File: config.mk
export PLATFORM = asap7
export DESIGN_NAME = signed_mac_accumulator_flat
export DESIGN_NICKNAME = d
export VERILOG_FILES = /design/src/rtl/mac_pkg.sv /design/src/rtl/signed_mac_accumulator_if.sv /design/src/rtl/sat_add.sv /design/src/rtl/signed_mac_accumulator.sv /design/src/flat_wrapper.sv
export SDC_FILE = /design/constraint.sdc
export NUM_CORES = 1
export LEC_CHECK = 0
export BUFFER_PORTS_ARGS = -buffer_cell BUFx4_ASAP7_75t_R
export CORE_ASPECT_RATIO = 0.8
export CORE_MARGIN = 1.2
export CORE_UTILIZATION = 30
export CORNER = BC
export CTS_CLUSTER_SIZE = 16
export DETAILED_ROUTE_END_ITERATION = 10
export HOLD_SLACK_MARGIN = 8.0
export SYNTH_ARGS = -nofsm -noshare
export SYNTH_HDL_FRONTEND = slang
export SYNTH_SLANG_ARGS = --single-unit
File: constraint.sdc
# times in ps, capacitances in fF
create_clock -name clk -period 410 [get_ports clk]
set_input_delay 41 -clock clk [delete_from_list [all_inputs] [get_ports clk]]
set_output_delay 41 -clock clk [all_outputs]
set_load 1 [all_outputs]
File: src/rtl/mac_pkg.sv
// mac_pkg: shared types and constants for the signed MAC accumulator family.
//   state_e     - two-state frame FSM encoding (ACCUM, DONE)
//   PROD_W      - width of the signed product from the 4x4 multiplier
//   ACC_W_DEF   - default accumulator / result width
//   MAX_LEN_DEF - default maximum number of beats per frame
package mac_pkg;

    localparam int PROD_W      = 8;
    localparam int ACC_W_DEF   = 16;
    localparam int MAX_LEN_DEF = 16;

    typedef enum logic [0:0] {
        ST_ACCUM = 1'b0,
        ST_DONE  = 1'b1
    } state_e;

endpackage

File: src/rtl/signed_mac_accumulator_if.sv
// signed_mac_accumulator_if: product input stream plus frame result stream.
//   in_valid/in_ready/in_prod/in_last         - product beat channel
//   out_valid/out_ready/out_acc/out_sat/out_count - frame result channel
// Handshake rule for both channels: a transfer happens on a rising clock edge
// where valid and ready are both high. A source holding valid keeps its
// payload stable until the transfer; ready never depends on valid.
interface signed_mac_accumulator_if
    import mac_pkg::*;
#(
    parameter int ACC_W = ACC_W_DEF,
    parameter int CNT_W = 5
);
    logic              in_valid;
    logic              in_ready;
    logic [PROD_W-1:0] in_prod;
    logic              in_last;
    logic              out_valid;
    logic              out_ready;
    logic [ACC_W-1:0]  out_acc;
    logic              out_sat;
    logic [CNT_W-1:0]  out_count;

    // Producer of beats / consumer of results.
    modport master (
        output in_valid, in_prod, in_last, out_ready,
        input  in_ready, out_valid, out_acc, out_sat, out_count
    );

    // The accumulator itself.
    modport slave (
        input  in_valid, in_prod, in_last, out_ready,
        output in_ready, out_valid, out_acc, out_sat, out_count
    );
endinterface

File: src/rtl/sat_add.sv
// sat_add: combinational saturating signed add.
//   acc_i  - ACC_W-bit signed running value
//   prod_i - PROD_W-bit signed addend
//   sum_o  - acc_i + prod_i clamped to the ACC_W signed range
//   clip_o - high when the clamp was applied
module sat_add #(
    parameter int ACC_W  = 16,
    parameter int PROD_W = 8
) (
    input  logic signed [ACC_W-1:0]  acc_i,
    input  logic signed [PROD_W-1:0] prod_i,
    output logic signed [ACC_W-1:0]  sum_o,
    output logic                     clip_o
);
    localparam logic signed [ACC_W-1:0] POS_MAX = {1'b0, {(ACC_W-1){1'b1}}};
    localparam logic signed [ACC_W-1:0] NEG_MIN = {1'b1, {(ACC_W-1){1'b0}}};

    // One guard bit is enough: |prod| is far smaller than the ACC_W range.
    logic [ACC_W:0] wide;

    assign wide = {acc_i[ACC_W-1], acc_i}
                + {{(ACC_W+1-PROD_W){prod_i[PROD_W-1]}}, prod_i};

    always_comb begin
        sum_o  = wide[ACC_W-1:0];
        clip_o = 1'b0;
        // Guard bit disagreeing with the sign bit means the true sum left range.
        if (wide[ACC_W] != wide[ACC_W-1]) begin
            clip_o = 1'b1;
            sum_o  = wide[ACC_W] ? NEG_MIN : POS_MAX;
        end
    end
endmodule

File: src/rtl/signed_mac_accumulator.sv
// signed_mac_accumulator: sums a frame of signed 8-bit products into a
// saturating ACC_W-bit accumulator and presents the frame result.
//   clk         - rising-edge clock
//   rst_n       - synchronous active-low reset
//   flush       - synchronous frame abort (drops any pending result)
//   bus         - slave side of the beat / result streams
//   dbg_state_o - current FSM state (0 = ACCUM, 1 = DONE)
module signed_mac_accumulator
    import mac_pkg::*;
#(
    parameter int ACC_W   = ACC_W_DEF,
    parameter int MAX_LEN = MAX_LEN_DEF,
    parameter int CNT_W   = $clog2(MAX_LEN + 1)
) (
    input  logic                     clk,
    input  logic                     rst_n,
    input  logic                     flush,
    signed_mac_accumulator_if.slave  bus,
    output logic [0:0]               dbg_state_o
);
    localparam logic [0:0]       S_ACCUM = ST_ACCUM;
    localparam logic [0:0]       S_DONE  = ST_DONE;
    localparam logic [CNT_W-1:0] MAX_CNT = CNT_W'(MAX_LEN);

    logic [0:0]              state_q, state_d;
    logic signed [ACC_W-1:0] acc_q, acc_d;
    logic [CNT_W-1:0]        count_q, count_d;
    logic                    sat_q, sat_d;
    logic [ACC_W-1:0]        out_acc_q, out_acc_d;
    logic                    out_sat_q, out_sat_d;
    logic [CNT_W-1:0]        out_count_q, out_count_d;

    logic signed [ACC_W-1:0] sum;
    logic                    clip;
    logic                    in_ready_w;
    logic                    accept;
    logic                    close;
    logic                    out_hs;
    logic [CNT_W-1:0]        count_inc;

    sat_add #(
        .ACC_W  (ACC_W),
        .PROD_W (PROD_W)
    ) u_sat_add (
        .acc_i  (acc_q),
        .prod_i (bus.in_prod),
        .sum_o  (sum),
        .clip_o (clip)
    );

    // flush is the only input allowed to reach in_ready combinationally.
    assign in_ready_w = (state_q == S_ACCUM) && !flush;
    assign accept     = bus.in_valid && in_ready_w;
    assign count_inc  = count_q + CNT_W'(1);
    assign close      = accept && (bus.in_last || (count_inc == MAX_CNT));
    assign out_hs     = (state_q == S_DONE) && bus.out_ready;

    always_comb begin
        state_d     = state_q;
        acc_d       = acc_q;
        count_d     = count_q;
        sat_d       = sat_q;
        out_acc_d   = out_acc_q;
        out_sat_d   = out_sat_q;
        out_count_d = out_count_q;
        if (flush) begin
            // Result latches are left alone; dropping out_valid hides them.
            state_d = S_ACCUM;
            acc_d   = '0;
            count_d = '0;
            sat_d   = 1'b0;
        end else if (state_q == S_ACCUM) begin
            if (accept) begin
                acc_d   = sum;
                count_d = count_inc;
                sat_d   = sat_q | clip;
                if (close) begin
                    state_d     = S_DONE;
                    out_acc_d   = sum;
                    out_sat_d   = sat_q | clip;
                    out_count_d = count_inc;
                end
            end
        end else if (out_hs) begin
            state_d = S_ACCUM;
            acc_d   = '0;
            count_d = '0;
            sat_d   = 1'b0;
        end
    end

    always_ff @(posedge clk) begin
        if (!rst_n) begin
            state_q     <= S_ACCUM;
            acc_q       <= '0;
            count_q     <= '0;
            sat_q       <= 1'b0;
            out_acc_q   <= '0;
            out_sat_q   <= 1'b0;
            out_count_q <= '0;
        end else begin
            state_q     <= state_d;
            acc_q       <= acc_d;
            count_q     <= count_d;
            sat_q       <= sat_d;
            out_acc_q   <= out_acc_d;
            out_sat_q   <= out_sat_d;
            out_count_q <= out_count_d;
        end
    end

    assign bus.in_ready  = in_ready_w;
    assign bus.out_valid = (state_q == S_DONE);
    assign bus.out_acc   = out_acc_q;
    assign bus.out_sat   = out_sat_q;
    assign bus.out_count = out_count_q;
    assign dbg_state_o   = state_q;
endmodule
File: src/flat_wrapper.sv
// flat-port wrapper written by rule: the top's interface ports become plain ports
module signed_mac_accumulator_flat import mac_pkg::*;
#(
    parameter int ACC_W   = ACC_W_DEF,
    parameter int MAX_LEN = MAX_LEN_DEF,
    parameter int CNT_W   = $clog2(MAX_LEN + 1)
)
  (clk, rst_n, flush, dbg_state_o, bus_in_valid, bus_in_prod, bus_in_last, bus_out_ready, bus_in_ready, bus_out_valid, bus_out_acc, bus_out_sat, bus_out_count);
  signed_mac_accumulator_if #(.ACC_W(ACC_W), .CNT_W(CNT_W)) bus_i ();
  input  logic clk;
  input  logic rst_n;
  input  logic flush;
  output logic [0:0] dbg_state_o;
  input wire logic [$bits(bus_i.in_valid)-1:0] bus_in_valid;
  input wire logic [$bits(bus_i.in_prod)-1:0] bus_in_prod;
  input wire logic [$bits(bus_i.in_last)-1:0] bus_in_last;
  input wire logic [$bits(bus_i.out_ready)-1:0] bus_out_ready;
  output wire logic [$bits(bus_i.in_ready)-1:0] bus_in_ready;
  output wire logic [$bits(bus_i.out_valid)-1:0] bus_out_valid;
  output wire logic [$bits(bus_i.out_acc)-1:0] bus_out_acc;
  output wire logic [$bits(bus_i.out_sat)-1:0] bus_out_sat;
  output wire logic [$bits(bus_i.out_count)-1:0] bus_out_count;
  assign bus_i.in_valid = bus_in_valid;
  assign bus_i.in_prod = bus_in_prod;
  assign bus_i.in_last = bus_in_last;
  assign bus_i.out_ready = bus_out_ready;
  assign bus_in_ready = bus_i.in_ready;
  assign bus_out_valid = bus_i.out_valid;
  assign bus_out_acc = bus_i.out_acc;
  assign bus_out_sat = bus_i.out_sat;
  assign bus_out_count = bus_i.out_count;
  signed_mac_accumulator #(.ACC_W(ACC_W), .MAX_LEN(MAX_LEN), .CNT_W(CNT_W)) u_core (.clk(clk), .rst_n(rst_n), .flush(flush), .bus(bus_i), .dbg_state_o(dbg_state_o));
endmodule
## Word level (Yosys, flattened, before mapping)

Index checks and enable logic that the tools add are counted.

- ROM bits: 0
- Flip-flop bits (word level): 45
- RAM bits: 0
- Memories: 0
- Logic and storage cells: 42
- Latch bits: 0
- Output and inout port bits: 25

- Order comparisons: 0
- Mux-type cells: 16
- Reduce and logical (&&, ||, !) cells: 10
- Bitwise operators: 4
- Multipliers: 0
- Div/mod/pow operators: 0
- Shifts and indexed selects: 0
- Add/sub/neg operators: 2
- Equality and inequality tests: 3

Operators by type and width:

| operator | number |
|---|---|
| 16-bit 2-to-1 mux | 5 |
| 16-bit by 8-bit adder with 17-bit output | 1 |
| 5-bit 2-to-1 mux | 3 |
| 1-bit 2-to-1 mux | 8 |
| 5-bit by 1-bit adder with 5-bit output (second input constant) | 1 |
| 5-bit == test (second input constant) | 1 |
| 1-bit logical AND | 4 |
| 4-bit AND reduction | 1 |
| 1-bit NOT | 3 |
| 2-bit inequality test (second input constant) | 1 |
| 2-bit AND reduction | 1 |
| 2-bit nonzero test | 1 |
| 2-bit OR reduction | 1 |
| 1-bit zero test | 1 |
| 1-bit logical OR | 1 |
| 1-bit inequality test | 1 |
| 1-bit bitwise OR | 1 |

## Logic depth before layout (Yosys ltp)

Gate-level depths: netlist of run 1.

- Depth after elaboration: 7
- Depth in mapped cells: 14
- Depth with buffers taken out: 13

## Hierarchy

From an unflattened synthesis of run 1, not the netlist that was laid out.

- Cell total of the unflattened synthesis: 401
- Area total of the unflattened synthesis: 48.158 µm²

By module, submodules not included:

| module | times used | cells each | area an instance (µm²) |
|---|---|---|---|
| signed_mac_accumulator | 1 | 242 | 29.350 |
| sat_add | 1 | 159 | 18.808 |

## Least setup slack after synthesis of run 1

No wires, ideal clock.

- Path type: register to register
- Start: reg u_core.acc_q[5]
- End: reg u_core.acc_q[13]
- Period minus slack after synthesis: 395.9 ps
- Data arrival time: 380.8 ps
- Cell stages (with the launch flop): 14
- Buffers on the path: 1
- Setup time: 15.1 ps
- Setup slack: 14.1 ps
- Cells stage by stage: DFFHQNx1 -> XNOR2x1 -> AND2x4 -> AO32x1 -> AO21x2 -> OAI21x1 -> AND3x2 -> OA21x2 -> AOI21x1 -> FAx1 -> BUFx2 -> INVx1 -> OA211x2 -> OA31x2

- Longest elaborated chain between the ends: 5

Ends and longest elaborated chain:

| what | line | text |
|---|---|---|
| from (decl) | signed_mac_accumulator.sv:26 | `logic signed [ACC_W-1:0] acc_q, acc_d;` |
| from (signal assigned) | signed_mac_accumulator.sv:95 | `acc_q <= '0;` |
| from (signal assigned) | signed_mac_accumulator.sv:103 | `acc_q <= acc_d;` |
| 16-bit by 8-bit adder with 17-bit output * | sat_add.sv:22 | `+ {{(ACC_W+1-PROD_W){prod_i[PROD_W-1]}}, prod_i};` |
| 16-bit 2-to-1 mux or 1-bit inequality test (tied branches) | sat_add.sv:30, sat_add.sv:28 |  |
| 16-bit 2-to-1 mux * | sat_add.sv:28 | `if (wide[ACC_W] != wide[ACC_W-1]) begin` |
| 16-bit 2-to-1 mux * | signed_mac_accumulator.sv:73 | `if (accept) begin` |
| 16-bit 2-to-1 mux * | signed_mac_accumulator.sv:72 | `end else if (state_q == S_ACCUM) begin` |

Mark *: on every way between the ends. The rest lies on a longest branch, timed or not. The select of a mux whose other input is x is not followed.
A chain may end at the register's enable or synchronous reset.

## Worst setup path after layout of run 1

- Start: reg u_core.acc_q[4]
- End: reg u_core.out_sat_q (netlist: u_core.bus.out_sat)

- Longest elaborated chain between the ends: 4

Ends and longest elaborated chain:

| what | line | text |
|---|---|---|
| 16-bit by 8-bit adder with 17-bit output | sat_add.sv:22 |  |
| 1-bit inequality test | sat_add.sv:28 |  |
| 1-bit 2-to-1 mux | sat_add.sv:28 |  |
| 1-bit bitwise OR | signed_mac_accumulator.sv:80 | `out_sat_d = sat_q \| clip;` |
| to (signal assigned) | signed_mac_accumulator.sv:107 | `out_sat_q <= out_sat_d;` |
| to (decl) | signed_mac_accumulator.sv:30 | `logic out_sat_q, out_sat_d;` |

Every way passes these cells.

==> results.cfg, run 1 <==
[route]
drtIter0Drc = 59
post_drt_wl_per_cell_um = 1.87
drtPass1Iterations = 4
final_antenna_net_count = 0
routed_wirelength_um = 890
via_per_inst = 6.54
drc = 0
vias = 3106

[critical_path]
end_kind = register
critPathLaunchType = register
criticalPathCategory = reg2reg
ff2ff_path_depth = 15
arrival_ps = 402
crit_required_ps = 453
crit_fanout = 8

[final_layout]
num-nets-final = 412
diodes = 0
final.fill_count = 665
syn2layout_area_growth_pct = 18.9
drive_gt1_share_pct = 48.1

[clock_tree]
cts_tree = done
cts-hold-fix-buffers = 0
cts_sinks = 45
htree_levels = 2
clk_pin_slew_ps = 21
numCtsBuffers = 5
clk_path_buf_depth = 2
clock-root-buffer = BUFx4
clk_latency_ps = 43

[timing]
rsz0062_at_grt = false
finalCriticalPeriod_ps = 359
period_share_pct = 87.5
worst_pin_slew_ps = 147
setup_violations = 0
fin_skew_ps = 2.94
hold_viol_final = 0
worst_slack_ps = 51.1
slew_headroom_pct = 53.9
slew_violations = 0
hold_ws_ps = 22.0
fmax_mhz = 2790

[global_route]
grt.total_usage_pct = 5.27
grt.overflow.total = 0
grt_max_degree = 32
grt_pass1_vias = 2975
grt_pass1_wl_mm = 1.44

[floorplanning]
dieHeight_um = 13.2
die_w_um = 15.9
initial_utilization_pct = 30.8
core_area_um2 = 141
ioPinCount = 39
dieArea_um2 = 209
row_count = 39

[logic_synthesis]
syn_nets = 354
syn_avg_cell_area_um2 = 0.128
yosysSeqAreaShare_pct = 30.2
synth_cells = 338
synth_seq_cells = 45
syn_area_um2 = 43.4
synthTopCellsByArea = DFFHQNx1 (30%), XNOR2x2 (5.5%), OA211x2 (4.8%)
yosys-top-cells-count = INVx1 (46), DFFHQNx1 (45), NAND2x1 (20), OA21x2 (20)
ys_types = 43
async_flop_share_pct = 0
yosysWarnings = 1
synth_ff_type = DFFHQNx1
synth_top_area_cell = DFFHQNx1
synth.top_cell.area_share_pct = 30.2
yosysMostFrequentCell = INVx1

[placement]
portBuffers = 38
hpwlAfterDp_um = 673
post-place-ws_ps = -35.8
gp_congestion = 0.563

[worst_hold_path]
hold_path_class = in2reg
hold_depth = 3

[outcome]
status = finished clean

[job]
cap_violations = 0

[pwr]
peakVddDrop_mv = 2.42
power.density_mw_per_mm2 = 7850
power.leakage_nw = 35.6
[flip-flops by register name, indices dropped and copies added, names as in the netlist]
register / cells
u_core.bus.out_count: 5
u_core.sat_q: 1
u_core.bus.out_sat: 1
u_core.bus.out_valid: 1
u_core.acc_q: 16
u_core.bus.out_acc: 16
u_core.count_q: 5
[worst paths after layout]
path                                             from  slack, ps                                   to
hold reg to reg   u_core.bus.out_acc[12]$_SDFFE_PN0P_         43  u_core.bus.out_acc[12]$_SDFFE_PN0P_
setup reg to reg         u_core.acc_q[4]$_SDFFE_PP0P_         51      u_core.bus.out_sat$_SDFFE_PN0P_
hold / removal                          bus_out_ready         22      u_core.bus.out_valid$_SDFF_PP0_
setup / recovery         u_core.acc_q[4]$_SDFFE_PP0P_         51      u_core.bus.out_sat$_SDFFE_PN0P_
[per-layer routing]
layer	wire, µm	global-route usage [%]	up-vias	share of wire [%]
M5	21	1.17	0	2.4
M2	388	12.6	1700	44
M4	61	1.64	31	6.9
M6	0	0	0	0
M1	-	-	1246	-
M7	0	0	-	0
M3	419	10.2	129	47
[power by group]
part           internal [mW]  switching (mW)  total [mW]  leakage [nW]
Combinational         0.0676          0.0626       0.130          27.6
Sequential             0.174         0.00455       0.179          7.38
Clock                 0.0397          0.0565      0.0962         0.560
[logic make-up (layout without fill, tap and decap cells)]
logic type | count (synthesis) | after routing | share of synthesized area (%)
simple gates | 87 | 87 | 18.3
compound gates | 96 | 96 | 27.6
buf+inv | 68 | 127 | 8.80
fa+ha+maj | 15 | 15 | 4.87
xor+xnor | 27 | 27 | 10.2
flops | 45 | 45 | 30.2
[metrics by stage]
step                      instance area, µm²  instances  utilization (%)  total power [mW]  TNS, ps
after floorplan                         43.4        338                -             0.284        0
after global routing                    51.6        475             36.6             0.416        0
after detailed placement                50.7        465             35.9             0.314     -714
after CTS                               51.6        475             36.6             0.407        0
final                                   51.6        475             36.6             0.405        0
after global placement                  50.7        465             35.9             0.314     -539
[cell type report]
type	instances	area, µm²	area share, %
Timing Repair Buffer	71	6.82	13.2
Clock inverter	1	0.0729	0.141
Sequential cell	45	13.1	25.4
Tap cell	78	2.27	4.41
Clock buffer	7	0.700	1.36
Inverter	48	2.14	4.15
Multi-Input combinational cell	225	26.5	51.3
[placed cells by master (no fill, tap or decap), drive strengths merged, types with 2 or more instances in the layout]
cell / instances
AO21: 12
AO221: 3
DFFHQN: 45
INV: 49
AOI211: 4
XNOR2: 21
OAI21: 11
XOR2: 6
AND3: 12
NAND2: 20
AOI21: 6
FA: 2
AOI221: 3
OA21: 20
BUF: 78
OAI22: 8
OR2: 10
OR4: 2
AND2: 21
OA31: 2
OA211: 18
AOI22: 2
MAJ: 13
AND4: 3
NOR2: 12
OR3: 5
AO22: 3
[worst max-delay path, cell delays in order, from the launching register on]
cell and delay, ps:
DFFHQNx1 48, INVx1 13, AO22x1 23, AO32x1 26
AO21x2 21, OAI21x1 6, AND3x2 23, OA21x2 17
AOI21x1 9, FAx1 57, BUFx3 24, BUFx3 16
XOR2x2 25, AND3x1 18, INVx1 6, OA211x2 24
[timing repair]
item | 4_1_cts | 5_1_grt
gates resized for setup | 0 | 0
setup buffers | 2 | 0
setup endpoints to repair | 31 | 0
Power figures use the tool's default switching activity.
==> run 2, diff against run 1 <==
- SYNTH_HIERARCHICAL: not set -> 1
- SYNTH_MINIMUM_KEEP_SIZE: not set -> 0
==> results.cfg, run 2 <==
[logic_synthesis]
synth_seq_cells = 45
yosysWarnings = 34
syn_area_um2 = 48.2
synth_ff_type = DFFHQNx1
yosysMostFrequentCell = INVx1
synth.top_cell.area_share_pct = 27.2
yosysSeqAreaShare_pct = 27.2
syn_avg_cell_area_um2 = 0.120
synth_cells = 401
synthTopCellsByArea = DFFHQNx1 (27%), AO21x1 (7.8%), OA21x2 (6.1%)
yosys-top-cells-count = INVx1 (56), DFFHQNx1 (45), AO21x1 (43), AND3x1 (31), OA21x2 (29)
ys_types = 39
syn_nets = 417
async_flop_share_pct = 0
synth_top_area_cell = DFFHQNx1

[floorplanning]
ioPinCount = 39
initial_utilization_pct = 30.9
row_count = 41
core_area_um2 = 156
dieHeight_um = 13.7
die_w_um = 16.6
dieArea_um2 = 227

[critical_path]
r2r_slack_ps = 33
ff2ff_path_depth = 14
r2r-end = u_core/acc_q[9]$_SDFFE_PP0P_
end_kind = register
r2r-start = u_core/acc_q[5]$_SDFFE_PP0P_
arrival_ps = 420
crit_end = u_core/acc_q[9]$_SDFFE_PP0P_
criticalPathCategory = reg2reg
crit_start = u_core/acc_q[5]$_SDFFE_PP0P_
crit_required_ps = 452
critPathLaunchType = register
crit_fanout = 8

[global_route]
grt.overflow.total = 0
grt_max_degree = 28
grt_pass1_wl_mm = 1.65
grt.total_usage_pct = 5.39
grt_pass1_vias = 3287

[route]
final_antenna_net_count = 0
via_per_inst = 7.06
drc = 0
routed_wirelength_mm = 1.03
post_drt_wl_per_cell_um = 2.03
vias = 3585
drtIter0Drc = 134
drtPass1Iterations = 4

[clock_tree]
clk_path_buf_depth = 2
cts_sinks = 45
cts-hold-fix-buffers = 0
post_cts.repair.setup_buffers = 0
clock-root-buffer = BUFx4
cts_tree = done
cts-resized-gates = 0
clk_latency_ps = 44
clk_pin_slew_ps = 20
numCtsBuffers = 5
htree_levels = 2

[final_layout]
drive_gt1_share_pct = 41.8
syn2layout_area_growth_pct = 11.1
diodes = 0
num-nets-final = 442
mostFrequentLayoutCell = INVx1
final_cell_mix = INVx1 (56), DFFHQNx1 (45), BUFx4 (43), AO21x1 (43), AND3x1 (31)
fin_util_pct = 34.3

[timing]
hold_ws_ps = 27.1
rsz0062_at_grt = false
fin_tns_setup_ps = 0
period_share_pct = 92.0
setup_violations = 0
slew_violations = 0
worst_pin_slew_ps = 124
fin_skew_ps = 2.87
slew_headroom_pct = 61.3
hold_viol_final = 0
finalCriticalPeriod_ps = 377
fmax_mhz = 2650

[pwr]
power.leakage_nw = 37.3
peakVddDrop_mv = 1.80
power_uw = 384
power.density_mw_per_mm2 = 7170

[placement]
gp_congestion = 0.596
portBuffers = 38
hpwlAfterDp_um = 765

[outcome]
status = finished clean

[job]
cap_violations = 0

[worst_hold_path]
hold_path_class = in2reg
[run 2: kinds of logic (layout without fill, tap and decap cells)]
| group | count (synthesis) | in the layout | share of synthesized area (%) |
|---|---|---|---|
| AND/OR/NAND/NOR | 113 | 113 | 22.9 |
| flip-flops | 45 | 45 | 27.2 |
| AO/OA/AOI/OAI | 124 | 124 | 28.9 |
| XOR/XNOR | 26 | 26 | 8.87 |
| adder cells (fa/ha/maj) | 5 | 5 | 1.67 |
| buffers and inverters | 88 | 113 | 10.5 |
[run 2: area by class of cell]
type	count	area, µm²
fillers	750	103
clock buffers	6	0.583
well taps	82	2.39
inverters	58	2.57
flip-flops and latches	45	13.1
multi-input cells	268	30.0
clock inverters	1	0.102
repair buffers	48	4.75
[run 2: metal layers]
metal	wire length, µm	global-route usage (%)	share of wire [%]
M7	0	0	0
M6	0	0	0
M5	23	1.33	2.2
M4	76	1.17	7.4
M3	443	9.24	43
M2	487	14.6	47
[run 2: critical path: stages (launching register included)]
cell	delay, ps
DFFHQNx1	36
INVx1	18
XOR2x1	30
AND5x2	34
AO211x2	23
OA21x2	22
OA21x2	16
OA21x2	16
FAx1	41
BUFx3	27
NOR2x1	25
AO221x1	28
OR3x2	25
AND2x2	15
OA21x2	16
[run 2: worst min-delay path by stage]
stage | depth (start not counted) | to | from
final | 3 | u_core/bus.out_count[3]$_SDFFE_PN0P_ | bus_in_last
after global routing | 3 | u_core/bus.out_count[3]$_SDFFE_PN0P_ | bus_in_last
after global placement | 3 | u_core/sat_q$_SDFFE_PP0P_ | u_core/sat_q$_SDFFE_PP0P_
after floorplan | 3 | u_core/sat_q$_SDFFE_PP0P_ | u_core/sat_q$_SDFFE_PP0P_
after CTS | 3 | u_core/bus.out_count[3]$_SDFFE_PN0P_ | bus_in_last
after detailed placement | 3 | u_core/sat_q$_SDFFE_PP0P_ | u_core/sat_q$_SDFFE_PP0P_
[run 2: where the power goes]
group | switching [mW] | total (mW) | internal [mW]
clock | 0.0569 | 0.0916 | 0.0346
sequential | 0.00196 | 0.175 | 0.173
combinational | 0.0568 | 0.117 | 0.0606
[run 2: per-stage QoR]
step	setup slack, ps	instances	instance area, µm²
after floorplan	34.9	401	48.2
after global placement	33.5	501	52.8
after detailed placement	27.9	501	52.8
after CTS	34.4	508	53.5
after global routing	23.8	508	53.5
final	32.9	508	53.5
==> run 3, diff against run 2 <==
- ABC_AREA: not set -> 1
==> results.cfg, run 3 <==
[timing]
worst_slack_ps = 49.2
setup_violations = 0
hold_ws_ps = 21.0
slew_violations = 0
slew_headroom_pct = 70.5
fin_tns_setup_ps = 0
rsz0062_at_grt = false
fmax_mhz = 2770
hold_viol_final = 0
worst_pin_slew_ps = 94.3
period_share_pct = 88.0
fin_skew_ps = 3.45
finalCriticalPeriod_ps = 361

[global_route]
grt.total_usage_pct = 4.98
grt_pass1_wl_mm = 1.42
grt.overflow.total = 0
grt_pass1_vias = 2903
grt_max_degree = 25

[floorplanning]
core_area_um2 = 155
die_w_um = 16.4
dieArea_um2 = 224
row_count = 41
ioPinCount = 39
dieHeight_um = 13.6
initial_utilization_pct = 30.5

[pwr]
power.density_mw_per_mm2 = 7750
power_uw = 415
peakVddDrop_mv = 2.79
power.leakage_nw = 34.6

[critical_path]
crit_path_top_delay_cell = FAx1
crit_fanout = 13
crit_required_ps = 445
r2r-end = u_core/bus.out_acc[11]$_SDFFE_PN0P_
arrival_ps = 395
cp_cell_sequence = INVx1 > XOR2x2 > NAND2x1 > NOR2x1 > NAND2x1 > OAI21x1 > AO21x1 > FAx1 > AND2x2 > INVx1 > OAI21x1 > OAI21x1 > AND3x1 > NAND2x1 > AOI21x1
ff2ff_path_depth = 15
r2r_slack_ps = 49
end_kind = register
critPathLaunchType = register
cpPeakStageDelay_ps = 47
criticalPathCategory = reg2reg
r2r-start = u_core/acc_q[8]$_SDFFE_PP0P_

[placement]
dp.cells = 515
portBuffers = 38
gp_congestion = 0.541
post-place-ws_ps = 36.9
hpwlAfterDp_um = 719
postPlaceCellArea_um2 = 52.2

[final_layout]
drive_gt1_share_pct = 23.1
final_cell_mix = INVx1 (75), NAND2x1 (65), AOI21x1 (55)
fin_util_pct = 34.6
finalInstanceArea_um2 = 53.6
syn2layout_area_growth_pct = 13.4
instances_no_fill = 523
mostFrequentLayoutCell = INVx1
diodes = 0
num-nets-final = 456

[route]
final_antenna_net_count = 0
via_per_inst = 6.02
drtIter0Drc = 47
drc = 0
drtPass1Iterations = 3
vias = 3151
post_drt_wl_per_cell_um = 1.67
routed_wirelength_um = 873

[logic_synthesis]
syn_avg_cell_area_um2 = 0.115
synth_cells = 410
yosys-top-cells-count = INVx1 (75), NAND2x1 (65), AOI21x1 (55), DFFHQNx1 (45), OAI21x1 (45)
synthTopCellsByArea = DFFHQNx1 (28%), AOI21x1 (14%), NAND2x1 (12%)
yosysMostFrequentCell = INVx1
syn_area_um2 = 47.3
async_flop_share_pct = 0
synth_top_area_cell = DFFHQNx1
yosysSeqAreaShare_pct = 27.8
synth.top_cell.area_share_pct = 27.8
syn_nets = 426
synth_ff_type = DFFHQNx1
synth_seq_cells = 45
yosysWarnings = 34
ys_types = 29

[job]
cap_violations = 0

[worst_hold_path]
hold-path-endpoint = u_core/sat_q$_SDFFE_PP0P_
hold_depth = 3
min_from = bus_out_ready
hold_path_class = in2reg

[clock_tree]
clk_path_buf_depth = 2
cts_sinks = 45
cts-resized-gates = 0
clock-root-buffer = BUFx4
numCtsBuffers = 5
post_cts.repair.setup_buffers = 0
htree_levels = 2
clk_latency_ps = 45
cts_tree = done
cts-hold-fix-buffers = 0
clk_pin_slew_ps = 23

[outcome]
status = finished clean
## run 3: critical path: cells and delay by family, from the launching register on
family	cells	cell delay, ps
flops	1	37
compound gates	5	70
simple gates	6	105
buf+inv	2	59
xor+xnor	1	29
fa+ha+maj	1	47
## run 3: worst max path at each step
stage / startpoint / end / slack [ps] / depth (start not counted)
3_5_place_dp: bus_in_prod[7] / u_core/bus.out_acc[11]$_SDFFE_PN0P_ / 37 / 15
3_3_place_gp: bus_in_prod[7] / u_core/bus.out_acc[11]$_SDFFE_PN0P_ / 42 / 16
4_1_cts: u_core/acc_q[7]$_SDFFE_PP0P_ / u_core/acc_q[4]$_SDFFE_PP0P_ / 52 / 14
2_1_floorplan: bus_in_prod[7] / u_core/bus.out_acc[10]$_SDFFE_PN0P_ / 62 / 16
6_report: u_core/acc_q[8]$_SDFFE_PP0P_ / u_core/bus.out_acc[11]$_SDFFE_PN0P_ / 49 / 15
5_1_grt: u_core/acc_q[3]$_SDFFE_PP0P_ / u_core/bus.out_acc[11]$_SDFFE_PN0P_ / 36 / 17
## run 3: kinds of logic (layout without fill, tap and decap cells)
logic type,count (synthesis),count (layout),share of synthesized area (%)
simple gates,111,111,21.2
fa+ha+maj,4,4,1.42
buf+inv,99,130,11.2
flops,45,45,27.8
compound gates,128,128,30.5
xor+xnor,23,23,7.83
## run 3: where the power goes
part / switching, mW / leakage (nW) / internal, mW / total, mW
clock network: 0.0641 / 1.01 / 0.0662 / 0.130
logic: 0.0665 / 26.2 / 0.0446 / 0.111
registers: 0.00185 / 7.40 / 0.172 / 0.174
## run 3: layer usage
layer / track usage, % / routed length, µm
M5: 1.54 / 25
M3: 8.36 / 364
M7: 0 / 0
M4: 1.75 / 63
M2: 12.8 / 419
M6: 0 / 0
## run 3: layout make-up
class                           count  area, µm²
Inverter                           78       3.46
Fill cell                         776        101
Clock inverter                      2      0.423
Multi-Input combinational cell    266       28.8
Tap cell                           82       2.39
Sequential cell                    45       13.1
Timing Repair Buffer               44       4.40
Clock buffer                        6      0.948
